`config.mk`:
```
export PLATFORM = ihp-sg13g2
export DESIGN_NAME = rst_sequencer
export DESIGN_NICKNAME = d
export VERILOG_FILES = /design/src/rtl/rst_sequencer.sv
export SDC_FILE = /design/constraint.sdc
export NUM_CORES = 1
export LEC_CHECK = 0
export BUFFER_PORTS_ARGS = -buffer_cell sg13g2_buf_2
export CAP_MARGIN = 0
export CELL_PAD_IN_SITES_DETAIL_PLACEMENT = 1
export CELL_PAD_IN_SITES_GLOBAL_PLACEMENT = 2
export CORE_MARGIN = 17
export CORE_UTILIZATION = 40
export CTS_CLUSTER_SIZE = 8
export DETAILED_ROUTE_END_ITERATION = 10
export HOLD_SLACK_MARGIN = 0.08
export PLACE_DENSITY = 0.9
export SYNTH_ARGS = -nofsm -noshare
export SYNTH_HDL_FRONTEND = slang
export SYNTH_SLANG_ARGS = --single-unit
```
`constraint.sdc`:
```
create_clock -name clk_riscv -period 1.2 [get_ports clk_riscv]
set_input_delay 0.24 -clock clk_riscv [delete_from_list [all_inputs] [get_ports clk_riscv]]
set_output_delay 0.24 -clock clk_riscv [all_outputs]
set_load 0.1 [all_outputs]
```
`src/rtl/rst_sequencer.sv`:
```
// Reset sequencer: synchronizes reset release and PLL lock, then releases
// NUM_CH active-low reset channels one by one with a fixed spacing.
module rst_sequencer #(
    parameter int SYNC_STAGES = 2,
    parameter int NUM_CH      = 4,
    parameter int LOCK_CYCLES = 16,
    parameter int STAGE_GAP   = 8,
    parameter int SW_HOLD     = 16
) (
    input  logic              clk_riscv,
    input  logic              reset,
    input  logic              pll_locked,
    input  logic              sw_rst_req,
    output logic [NUM_CH-1:0] rst_n_out,
    output logic              busy,
    output logic [1:0]        rst_cause
);

    localparam int LOCK_W = $clog2(LOCK_CYCLES + 1);
    localparam int GAP_W  = $clog2(STAGE_GAP + 1);
    localparam int HOLD_W = $clog2(SW_HOLD + 1);
    localparam int CH_W   = $clog2(NUM_CH + 1);

    localparam logic [LOCK_W-1:0] LOCK_LAST = LOCK_W'(LOCK_CYCLES - 1);
    localparam logic [GAP_W-1:0]  GAP_LAST  = GAP_W'(STAGE_GAP - 1);
    localparam logic [HOLD_W-1:0] HOLD_LAST = HOLD_W'(SW_HOLD - 1);
    localparam logic [CH_W-1:0]   CH_LAST   = CH_W'(NUM_CH - 1);

    localparam logic [1:0] CAUSE_EXT  = 2'd0;
    localparam logic [1:0] CAUSE_LOCK = 2'd1;
    localparam logic [1:0] CAUSE_SW   = 2'd2;

    typedef enum logic [2:0] {
        HOLD      = 3'd0,
        WAIT_LOCK = 3'd1,
        RELEASE   = 3'd2,
        RUN       = 3'd3,
        SW_RST    = 3'd4
    } state_t;

    logic [SYNC_STAGES-1:0] rel_sync_r;
    logic [SYNC_STAGES-1:0] lock_sync_r;
    logic                   rel_s;
    logic                   lock_s;

    state_t              state_r,    state_s;
    logic [LOCK_W-1:0]   lock_cnt_r, lock_cnt_s;
    logic [GAP_W-1:0]    gap_cnt_r,  gap_cnt_s;
    logic [HOLD_W-1:0]   hold_cnt_r, hold_cnt_s;
    logic [CH_W-1:0]     ch_idx_r,   ch_idx_s;
    logic [NUM_CH-1:0]   rst_n_r,    rst_n_s;
    logic [1:0]          cause_r,    cause_s;
    logic                busy_r;

    // Reset-release and lock synchronizers, both cleared by the async reset.
    always_ff @(posedge clk_riscv or posedge reset) begin
        if (reset) begin
            rel_sync_r  <= '0;
            lock_sync_r <= '0;
        end else begin
            rel_sync_r  <= {rel_sync_r[SYNC_STAGES-2:0], 1'b1};
            lock_sync_r <= {lock_sync_r[SYNC_STAGES-2:0], pll_locked};
        end
    end

    assign rel_s  = rel_sync_r[SYNC_STAGES-1];
    assign lock_s = lock_sync_r[SYNC_STAGES-1];

    // Next-state, counter and output computation for the sequencer FSM.
    always_comb begin
        state_s    = state_r;
        lock_cnt_s = lock_cnt_r;
        gap_cnt_s  = gap_cnt_r;
        hold_cnt_s = hold_cnt_r;
        ch_idx_s   = ch_idx_r;
        rst_n_s    = rst_n_r;
        cause_s    = cause_r;

        case (state_r)
            HOLD: begin
                rst_n_s = '0;
                if (rel_s) begin
                    state_s    = WAIT_LOCK;
                    lock_cnt_s = '0;
                end else begin
                    state_s = HOLD;
                end
            end

            WAIT_LOCK: begin
                rst_n_s = '0;
                if (lock_s) begin
                    if (lock_cnt_r == LOCK_LAST) begin
                        state_s    = RELEASE;
                        lock_cnt_s = '0;
                        gap_cnt_s  = '0;
                        ch_idx_s   = '0;
                    end else begin
                        lock_cnt_s = lock_cnt_r + LOCK_W'(1);
                    end
                end else begin
                    lock_cnt_s = '0;
                end
            end

            RELEASE: begin
                if (!lock_s) begin
                    state_s    = WAIT_LOCK;
                    rst_n_s    = '0;
                    cause_s    = CAUSE_LOCK;
                    lock_cnt_s = '0;
                end else if (gap_cnt_r == GAP_LAST) begin
                    rst_n_s   = rst_n_r | (NUM_CH'(1'b1) << ch_idx_r);
                    gap_cnt_s = '0;
                    if (ch_idx_r == CH_LAST) begin
                        state_s  = RUN;
                        ch_idx_s = '0;
                    end else begin
                        ch_idx_s = ch_idx_r + CH_W'(1);
                    end
                end else begin
                    gap_cnt_s = gap_cnt_r + GAP_W'(1);
                end
            end

            RUN: begin
                // Lock loss takes priority over a simultaneous software request.
                if (!lock_s) begin
                    state_s    = WAIT_LOCK;
                    rst_n_s    = '0;
                    cause_s    = CAUSE_LOCK;
                    lock_cnt_s = '0;
                end else if (sw_rst_req) begin
                    state_s    = SW_RST;
                    rst_n_s    = '0;
                    cause_s    = CAUSE_SW;
                    hold_cnt_s = '0;
                end else begin
                    state_s = RUN;
                end
            end

            SW_RST: begin
                rst_n_s = '0;
                if (!lock_s) begin
                    state_s    = WAIT_LOCK;
                    cause_s    = CAUSE_LOCK;
                    lock_cnt_s = '0;
                end else if (hold_cnt_r == HOLD_LAST) begin
                    state_s    = RELEASE;
                    hold_cnt_s = '0;
                    gap_cnt_s  = '0;
                    ch_idx_s   = '0;
                end else begin
                    hold_cnt_s = hold_cnt_r + HOLD_W'(1);
                end
            end

            default: begin
                state_s    = HOLD;
                rst_n_s    = '0;
                lock_cnt_s = '0;
                gap_cnt_s  = '0;
                hold_cnt_s = '0;
                ch_idx_s   = '0;
                cause_s    = CAUSE_EXT;
            end
        endcase
    end

    // FSM state, counters and registered outputs.
    always_ff @(posedge clk_riscv or posedge reset) begin
        if (reset) begin
            state_r    <= HOLD;
            lock_cnt_r <= '0;
            gap_cnt_r  <= '0;
            hold_cnt_r <= '0;
            ch_idx_r   <= '0;
            rst_n_r    <= '0;
            cause_r    <= CAUSE_EXT;
            busy_r     <= 1'b1;
        end else begin
            state_r    <= state_s;
            lock_cnt_r <= lock_cnt_s;
            gap_cnt_r  <= gap_cnt_s;
            hold_cnt_r <= hold_cnt_s;
            ch_idx_r   <= ch_idx_s;
            rst_n_r    <= rst_n_s;
            cause_r    <= cause_s;
            busy_r     <= (state_s != RUN);
        end
    end

    assign rst_n_out = rst_n_r;
    assign busy      = busy_r;
    assign rst_cause = cause_r;

endmodule

```
==> out/qor.txt, run 1 <==
Clock share of power - 0.257
Drt first pass iters - 4
Routed Antenna Nets - 0
Required @ worst endpoint - 1.30 ns
Period utilisation layout - 0.940
HPWL Detailed - 4010 µm
Yosys warning total - 1
Util after Layout - 0.448
Worst-margin pin slew - 0.229 ns
Sw power - 0.268 mW
Synthesized area per cell - 16.4 µm²
Sequential share of the synthesized area - 0.524
Hold Buf Count CTS - 0
Metal4 WL post-DR - 101 µm
DIE AREA - 0.0142 mm²
Synth Instances - 177
Maximum VDD drop - 3.02 mV
PwrDens - 623 mW/mm²
Root buffer cell - buf_4
Maximum operating frequency - 0.887 GHz
Initial DRC Count - 79
Share of layout cells above drive strength 1 - 0.144
Pins Over Slew Limit - 0
First-pass GRT wire length - 8330 µm
Largest net degree at the start of global routing - 9
Clock Latency Late Sink - 0.22 ns
Routability Congestion - 0.464
Status - complete, no violations
Max-fanout violation count - 0
Reg-to-Reg Start - gap_cnt_r[0]
Yosys reg bits - 31
Number of library cell types mapped by synthesis - 29
GR Util All Layers - 0.0542
Final hold vios - 0
Total Neg Setup Slack - 0 ns
# fillers - 501
Crit path arrival time - 1.23 ns
Post-Route WL - 5130 µm
Antenna violations before repair - 0
Synth area leader - dfrbpq_1
Core area - 0.00703 mm²
Synth area leaders - dfrbpq_1 (52%), o21ai_1 (9.4%), nand2_1 (4.3%)
Worst-case clock buffer depth - 2
CP max FO - 7
Final setup fails - 0
Worst setup path class - reg2reg
Post-route design area - 0.00315 mm²
Worst slew margin - 0.909
Comb power frac - 0.025
Total CTS buffers - 9
Effective utilization at floorplan - 0.412
Slowest CP cell - dfrbpq_1
CTS H-tree depth - 3
Avg WL per Cell - 24.6 µm
Routed wl Metal3 - 2130 µm
Slowest cell delay on critical path - 0.25 ns
Antenna diode count - 0
Switch share - 0.136
Leakage - 235 nW
Die height - 119 µm
Final Critical Period - 1.13 ns
Nets@finish - 213
Hold wc startpoint - pll_locked
Worst Setup Start Kind - flop
WHS - 0.111 ns
Worst Hold Class - in2reg
Int Power - 1.69 mW
Via Count - 1,306
RSZ-0062 raised after global routing - false
Worst-path clk slew - 0.04 ns
Row count - 22
Crit-path cells - nand3_1 -> nor3_2 -> a221oi_1 -> o21ai_1 -> and2_1
Critical Path End Type - flop
Ports - 11
Tapcells - 0
Setup crit start - gap_cnt_r[0]
Clock Sinks - 31
Vias in the first global route - 1,361
PortBufs - 10
Post-synthesis to final-layout area growth - 8.58%
Most used DFF post-synth - dfrbpq_1
Power Total - 1.96 mW
Worst path top cell family by delay - simple AND/OR/NAND/NOR gates
Max capacitance violation total - 0
Routed Metal2 length - 2890 µm
DRC Markers - 0
Setup Skew - 0.00398 ns
Yosys top cell area share - 0.524
Die Wd - 119 µm
Worst Path Buf+Inv - 0
Placed instance area - 0.00298 mm²
Mapped Nets - 181
CTS tree - built
Via density - 6.28
Seq pwr share - 0.718
Grt ovf - 0
Synthesized cell area - 0.00290 mm²
==> worst paths after layout <==
path	endpoint	slack, ns	cells past startpoint
max	busy	0.07	5
min in group asynchronous	lock_cnt_r[4]	0.32	2
max reg2reg	busy	0.07	5
max in group asynchronous	hold_cnt_r[4]	0.58	3
min	lock_sync_r[0]	0.11	1
min reg2reg	rel_sync_r[1]	0.19	0
==> timing repair <==
action	4_1_cts	5_1_grt
endpoints found under the setup margin	0	11
setup buffers	0	1
resized for setup	0	4
==> metal layers <==
layer	up-vias	track usage	part of all wire
Metal1	692	-	-
Metal2	598	0.144	0.56
Metal3	16	0.0804	0.42
Metal4	0	0.000675	0.020
Metal5	-	0	0
==> sequential cells by signal, summed over array words and instances (netlist names) <==
name	count
lock_cnt_r	5
lock_sync_r	2
rel_sync_r	2
busy	1
ch_idx_r	3
rst_cause	2
rst_n_out	4
gap_cnt_r	4
hold_cnt_r	5
state_r	3
==> power by group through the flow <==
| stage | clock, mW | combinational, mW | sequential, mW |
|---|---|---|---|
| after floorplan | 0 | 0.0290 | 1.42 |
| after global placement | 0 | 0.0462 | 1.42 |
| after detailed placement | 0 | 0.0494 | 1.42 |
| after CTS | 0.519 | 0.0497 | 1.41 |
| after global routing | 0.556 | 0.0572 | 1.41 |
| final | 0.503 | 0.0498 | 1.41 |
==> synthesized netlist by cell type, types with 2 or more instances <==
cell type / instances
dfrbpq_1: 31
o21ai_1: 30
nand2_1: 17
nor2_1: 14
inv_1: 13
a21oi_1: 11
nor2b_1: 7
and2_1: 6
nand2b_1: 6
a21o_1: 5
buf_8: 4
nand3_1: 4
nand4_1: 4
a22oi_1: 3
buf_2: 3
a221oi_1: 2
and3_1: 2
nand3b_1: 2
nor4_1: 2
or2_1: 2
==> kinds of logic after synthesis <==
family	Yosys count	share of synthesized area
AND/OR/NAND/NOR	72	0.225
buffers and inverters	21	0.0714
AO/OA/AOI/OAI	51	0.172
flip-flops	31	0.524
other	1	0.00250
XOR/XNOR	1	0.00501
==> cells in the final DEF (no fill, tap or decap), drive strengths merged, types with 3 or more instances in the layout <==
master	n
nor4	3
a22oi	3
o21ai	30
nor2b	8
and2	6
a21o	5
inv	14
nor2	15
nand4	4
nand2	17
dfrbpq	31
a21oi	11
nand3	4
nand2b	7
buf	38
==> per-stage QoR <==
step | cells | worst slack [ns]
2_1_floorplan | 177 | 0.216
3_3_place_gp | 197 | 0.0957
3_5_place_dp | 197 | 0.0620
4_1_cts | 207 | 0.0375
5_1_grt | 208 | 0.0101
6_report | 208 | 0.0726
==> final cells by class <==
| type | count | area (µm²) | share of cell area |
|---|---|---|---|
| inverter | 13 | 70.8 | 0.0225 |
| timing repair buffer | 29 | 234 | 0.0744 |
| clock inverter | 1 | 5.44 | 0.00173 |
| clock buffer | 9 | 131 | 0.0415 |
| sequential | 31 | 1520 | 0.483 |
| multi-input combinational | 124 | 1180 | 0.374 |
| tie | 1 | 7.26 | 0.00231 |
(Power assumes the default switching activity.)
==> run 2, diff against run 1 <==
clock period = 1.4 ns   (was 1.2 ns; I/O delays follow)
==> out/qor.txt, run 2 (same netlist as run 1, synthesis figures left out) <==
Via Count - 1,326 (was 1,306)
Core area - 0.00703 mm² (unchanged)
Leading cell type in the layout, fill and taps excluded - dfrbpq_1
Worst setup path class - reg2reg (unchanged)
Total CTS buffers - 9 (unchanged)
Grt ovf - 0 (unchanged)
CTS tree - built (unchanged)
Final Critical Period - 1.23 ns (was 1.13 ns)
Clock Latency Late Sink - 0.22 ns (about the same)
Int Power - 1.45 mW (was 1.69 mW)
DRC Markers - 0 (unchanged)
Largest net degree at the start of global routing - 9 (unchanged)
PostCTS Resize Cnt - 0 (unchanged)
Via density - 6.60 (was 6.28)
Routability Congestion - 0.469 (was 0.464)
First-pass GRT wire length - 8630 µm (was 8330 µm)
RSZ-0062 raised after global routing - false (unchanged)
Antenna diode count - 0 (unchanged)
Clock share of power - 0.263 (was 0.257)
Number of cells on the worst reg-to-reg path - 5 (unchanged)
Post-Route WL - 5290 µm (was 5130 µm)
PwrDens - 551 mW/mm² (was 623 mW/mm²)
Total Neg Setup Slack - 0 ns (unchanged)
Share of layout cells above drive strength 1 - 0.119 (was 0.144)
Vias in the first global route - 1,374 (was 1,361)
Final hold vios - 0 (unchanged)
Crit path arrival time - 1.34 ns (was 1.23 ns)
Status - complete, no violations (unchanged)
Power Total - 1.69 mW (was 1.96 mW)
R2R Path End - gap_cnt_r[2] (was busy)
Top routing layer in use - Metal4 (unchanged)
Largest registers - hold_cnt_r: 5 flops, lock_cnt_r: 5 flops (unchanged)
Period utilisation layout - 0.881 (was 0.940)
Commonest non-fill, non-tap cells in the layout - dfrbpq_1 (31), o21ai_1 (30), nand2_1 (17) (was o21ai_1 (30), dfrbpq_1 (30), nand2_1 (17))
Routed Antenna Nets - 0 (unchanged)
Comb power frac - 0.024 (was 0.025)
Maximum operating frequency - 0.811 GHz (was 0.887 GHz)
Max capacitance violation total - 0 (unchanged)
Switch share - 0.143 (was 0.136)
Routed wl Metal3 - 2190 µm (was 2130 µm)
Sw power - 0.242 mW (was 0.268 mW)
Maximum VDD drop - 5.44 mV (was 3.02 mV)
Setup Skew - 0.00590 ns (was 0.00398 ns)
Post-synthesis to final-layout area growth - 6.14% (was 8.58%)
CP max FO - 7 (unchanged)
Die Wd - 119 µm (unchanged)
DIE AREA - 0.0142 mm² (unchanged)
PortBufs - 10 (unchanged)
Tapcells - 0 (unchanged)
Seq pwr share - 0.713 (was 0.718)
Setup crit start - lock_cnt_r[1] (was gap_cnt_r[0])
Reg-to-Reg Start - lock_cnt_r[1] (was gap_cnt_r[0])
Clock Sinks - 31 (unchanged)
Worst slew margin - 0.814 (was 0.909)
Metal4 WL post-DR - 85 µm (was 101 µm)
GR Util All Layers - 0.0557 (was 0.0542)
Routed Metal2 length - 3020 µm (was 2890 µm)
Final setup fails - 0 (unchanged)
Critical Path End Type - flop (unchanged)
Worst Hold Class - in2reg (unchanged)
Row count - 22 (unchanged)
HPWL Detailed - 3990 µm (was 4010 µm)
CTS H-tree depth - 3 (unchanged)
Leakage - 238 nW (was 235 nW)
Ports - 11 (unchanged)
Worst-case clock buffer depth - 2 (unchanged)
Postcts setup bufs - 0 (unchanged)
Effective utilization at floorplan - 0.412 (unchanged)
Hold Buf Count CTS - 0 (unchanged)
Antenna violations before repair - 0 (unchanged)
Max-fanout violation count - 0 (unchanged)
Drt first pass iters - 4 (unchanged)
Nets@finish - 206 (was 213)
Required @ worst endpoint - 1.50 ns (was 1.30 ns)
Initial DRC Count - 97 (was 79)
Worst-margin pin slew - 0.467 ns (was 0.229 ns)
Worst-path clk slew - 0.04 ns (about the same)
Pins Over Slew Limit - 0 (unchanged)
Worst Setup Start Kind - flop (unchanged)
Root buffer cell - buf_4 (unchanged)
Avg WL per Cell - 26.3 µm (was 24.6 µm)
Die height - 119 µm (unchanged)
R2r setup slk - 0.17 ns (was 0.07 ns)
Critical path destination - gap_cnt_r[2] (was busy)
-- run 2: changes by cell type in the layout (fill, tap and decap cells not counted), sizes merged --
cell and delta:
buf -7
-- run 2: area by class of cell --
cell class	count	area, µm²
Clock buffer	9	131
Clock inverter	1	5.44
Tie cell	1	7.26
Sequential cell	31	1520
Timing Repair Buffer	22	178
Inverter	13	70.8
Multi-Input combinational cell	124	1160
Fill cell	505	3950
-- run 2: per-stage QoR --
stage                     area, µm²  cells  utilization  hold slack (ns)  setup slack (ns)
after floorplan                2900    177            -            0.184             0.376
after global placement         2940    191        0.418            0.184             0.240
after detailed placement       2940    191        0.418            0.191             0.210
after CTS                      3080    201        0.438            0.140             0.190
after global routing           3080    201        0.438            0.126            0.0106
final                          3080    201        0.438            0.149             0.167
-- run 2: worst min-delay path by stage --
stage | startpoint | endpoint | slack, ns | depth (start not counted)
floorplan | lock_sync_r[0] | lock_sync_r[1] | 0.18 | 0
global placement | rel_sync_r[0] | rel_sync_r[1] | 0.18 | 0
detailed placement | rel_sync_r[0] | rel_sync_r[1] | 0.19 | 0
CTS | pll_locked | lock_sync_r[0] | 0.14 | 1
global route | pll_locked | lock_sync_r[0] | 0.13 | 1
finish | pll_locked | lock_sync_r[0] | 0.15 | 1
-- run 2: power by group through the flow --
stage          Combinational [mW]  Sequential (mW)  Clock (mW)
6_report                   0.0404             1.21       0.445
5_1_grt                    0.0456             1.21       0.507
4_1_cts                    0.0407             1.21       0.463
3_5_place_dp               0.0400             1.22           0
3_3_place_gp               0.0372             1.22           0
2_1_floorplan              0.0248             1.22           0
-- run 2: critical path, stage by stage (launching register included) --
cell,delay (ns)
dfrbpq_1,0.22
nand2_1,0.11
nor4_1,0.26
a221oi_1,0.30
o21ai_1,0.16
o21ai_1,0.06
-- run 2: per-layer routing --
metal | GRT usage | up-vias
Metal1 | - | 678
Metal2 | 0.152 | 627
Metal3 | 0.0801 | 21
Metal4 | 0 | 0
Metal5 | 0 | -
==> run 3, diff against run 2 <==
clock period = 1.55 ns   (was 1.4 ns; I/O delays follow)
==> out/qor.txt, run 3 (same netlist as run 1, synthesis figures left out) <==
DRC Markers - 0 (unchanged)
Switch share - 0.142 (was 0.143)
Antenna violations before repair - 0 (unchanged)
Worst slew margin - 0.820 (was 0.814)
Worst-margin pin slew - 0.451 ns (was 0.467 ns)
Worst Setup Start Kind - flop (unchanged)
Share of layout cells above drive strength 1 - 0.119 (unchanged)
Power Total - 1.53 mW (was 1.69 mW)
Pins Over Slew Limit - 0 (unchanged)
# fillers - 499 (was 505)
Commonest non-fill, non-tap cells in the layout - dfrbpq_1 (31), o21ai_1 (30), nand2_1 (17) (unchanged)
Int Power - 1.31 mW (was 1.45 mW)
Routability Congestion - 0.467 (was 0.469)
DIE AREA - 0.0142 mm² (unchanged)
Crit path arrival time - 1.35 ns (was 1.34 ns)
Sw power - 0.216 mW (was 0.242 mW)
HPWL Detailed - 3990 µm (about the same)
CTS tree - built (unchanged)
Slowest cell delay on critical path - 0.39 ns (was 0.30 ns)
Worst setup path class - reg2reg (unchanged)
Seq pwr share - 0.715 (was 0.713)
Status - complete, no violations (unchanged)
Row count - 22 (unchanged)
Worst Hold Class - in2reg (unchanged)
CP max FO - 7 (unchanged)
Crit-path cells - buf_1 -> nor2b_2 -> and2_1 -> a221oi_1 -> o21ai_1 -> o21ai_1 (was nand2_1 -> nor4_1 -> a221oi_1 -> o21ai_1 -> o21ai_1)
CTS H-tree depth - 3 (unchanged)
Avg WL per Cell - 25.7 µm (was 26.3 µm)
Routed Antenna Nets - 0 (unchanged)
Effective utilization at floorplan - 0.412 (unchanged)
Max capacitance violation total - 0 (unchanged)
Die height - 119 µm (unchanged)
Final setup fails - 0 (unchanged)
Worst-path clk slew - 0.04 ns (about the same)
Post-synthesis to final-layout area growth - 6.14% (unchanged)
Total Neg Setup Slack - 0 ns (unchanged)
PwrDens - 496 mW/mm² (was 551 mW/mm²)
Root buffer cell - buf_4 (unchanged)
Worst path top cell family by delay - compound AO/OA/AOI/OAI gates (unchanged)
PostCTS Resize Cnt - 0 (unchanged)
Leading cell type in the layout, fill and taps excluded - dfrbpq_1 (unchanged)
Largest registers - hold_cnt_r: 5 flops, lock_cnt_r: 5 flops (unchanged)
Via density - 6.45 (was 6.60)
Tapcells - 0 (unchanged)
Post-Route WL - 5170 µm (was 5290 µm)
Drt first pass iters - 4 (unchanged)
Comb power frac - 0.023 (was 0.024)
Total CTS buffers - 9 (unchanged)
Worst-case clock buffer depth - 2 (unchanged)
Initial DRC Count - 75 (was 97)
Final Critical Period - 1.26 ns (was 1.23 ns)
Clock Sinks - 31 (unchanged)
Grt ovf - 0 (unchanged)
Required @ worst endpoint - 1.64 ns (was 1.50 ns)
Die Wd - 119 µm (unchanged)
Ports - 11 (unchanged)
Clock Latency Late Sink - 0.22 ns (about the same)
Hold Buf Count CTS - 0 (unchanged)
Antenna diode count - 0 (unchanged)
Final hold vios - 0 (unchanged)
Maximum operating frequency - 0.793 GHz (was 0.811 GHz)
Max-fanout violation count - 0 (unchanged)
Util after Layout - 0.438 (unchanged)
Via Count - 1,296 (was 1,326)
Maximum VDD drop - 9.67 mV (was 5.44 mV)
Vias in the first global route - 1,422 (was 1,374)
Largest net degree at the start of global routing - 9 (unchanged)
Core area - 0.00703 mm² (unchanged)
Worst Path Buf+Inv - 1 (was 0)
WHS - 0.176 ns (was 0.149 ns)
First-pass GRT wire length - 8730 µm (was 8630 µm)
RSZ-0062 raised after global routing - false (unchanged)
Critical Path End Type - flop (unchanged)
Setup Skew - 0.00425 ns (was 0.00590 ns)
Postcts setup bufs - 0 (unchanged)
Clock share of power - 0.262 (was 0.263)
Nets@finish - 206 (unchanged)
PortBufs - 10 (unchanged)
GR Util All Layers - 0.0560 (was 0.0557)
Leakage - 239 nW (was 238 nW)
Period utilisation layout - 0.814 (was 0.881)
Slowest CP cell - a221oi_1 (unchanged)
Most used cell, CP - o21ai_1 (unchanged)
[run 3: cell counts in the layout (fill, tap and decap cells not counted)]
Identical to the previous run, type by type.
[run 3: metrics by stage]
step | setup slack [ns] | instance area (µm²) | instances
floorplan | 0.496 | 2900 | 177
global route | 0.166 | 3080 | 201
global placement | 0.381 | 2940 | 191
detailed placement | 0.300 | 2940 | 191
CTS | 0.275 | 3080 | 201
finish | 0.289 | 3080 | 201
[run 3: path summary, 6_finish.rpt]
path                                 from             end  slack [ns]  depth (start not counted)
min in group asynchronous           reset    rst_cause[1]        0.44                          2
max in group asynchronous           reset    gap_cnt_r[3]        0.81                          3
setup reg to reg               state_r[1]    gap_cnt_r[2]        0.29                          6
setup / recovery               state_r[1]    gap_cnt_r[2]        0.29                          6
hold / removal                 pll_locked  lock_sync_r[0]        0.18                          1
hold reg to reg            lock_sync_r[0]  lock_sync_r[1]        0.20                          0
[run 3: area by class of cell]
class	instances	area, µm²	area share
clock buffers	9	131	0.0425
clock inverters	1	5.44	0.00177
inverters	13	70.8	0.0230
multi-input cells	124	1160	0.379
flip-flops and latches	31	1520	0.494
tie cells	1	7.26	0.00236
repair buffers	22	178	0.0578
[run 3: power groups by stage]
| stage | sequential (mW) | combinational, mW | clock [mW] |
|---|---|---|---|
| floorplan | 1.10 | 0.0224 | 0 |
| global placement | 1.10 | 0.0324 | 0 |
| detailed placement | 1.10 | 0.0353 | 0 |
| CTS | 1.09 | 0.0356 | 0.414 |
| global route | 1.09 | 0.0398 | 0.446 |
| finish | 1.09 | 0.0350 | 0.400 |
[run 3: routing by layer]
| layer | global-route usage | routed length, µm | up-vias |
|---|---|---|---|
| Metal5 | 0 | 0 | - |
| Metal3 | 0.0824 | 2290 | 24 |
| Metal1 | - | - | 677 |
| Metal2 | 0.150 | 2790 | 595 |
| Metal4 | 0 | 97 | 0 |
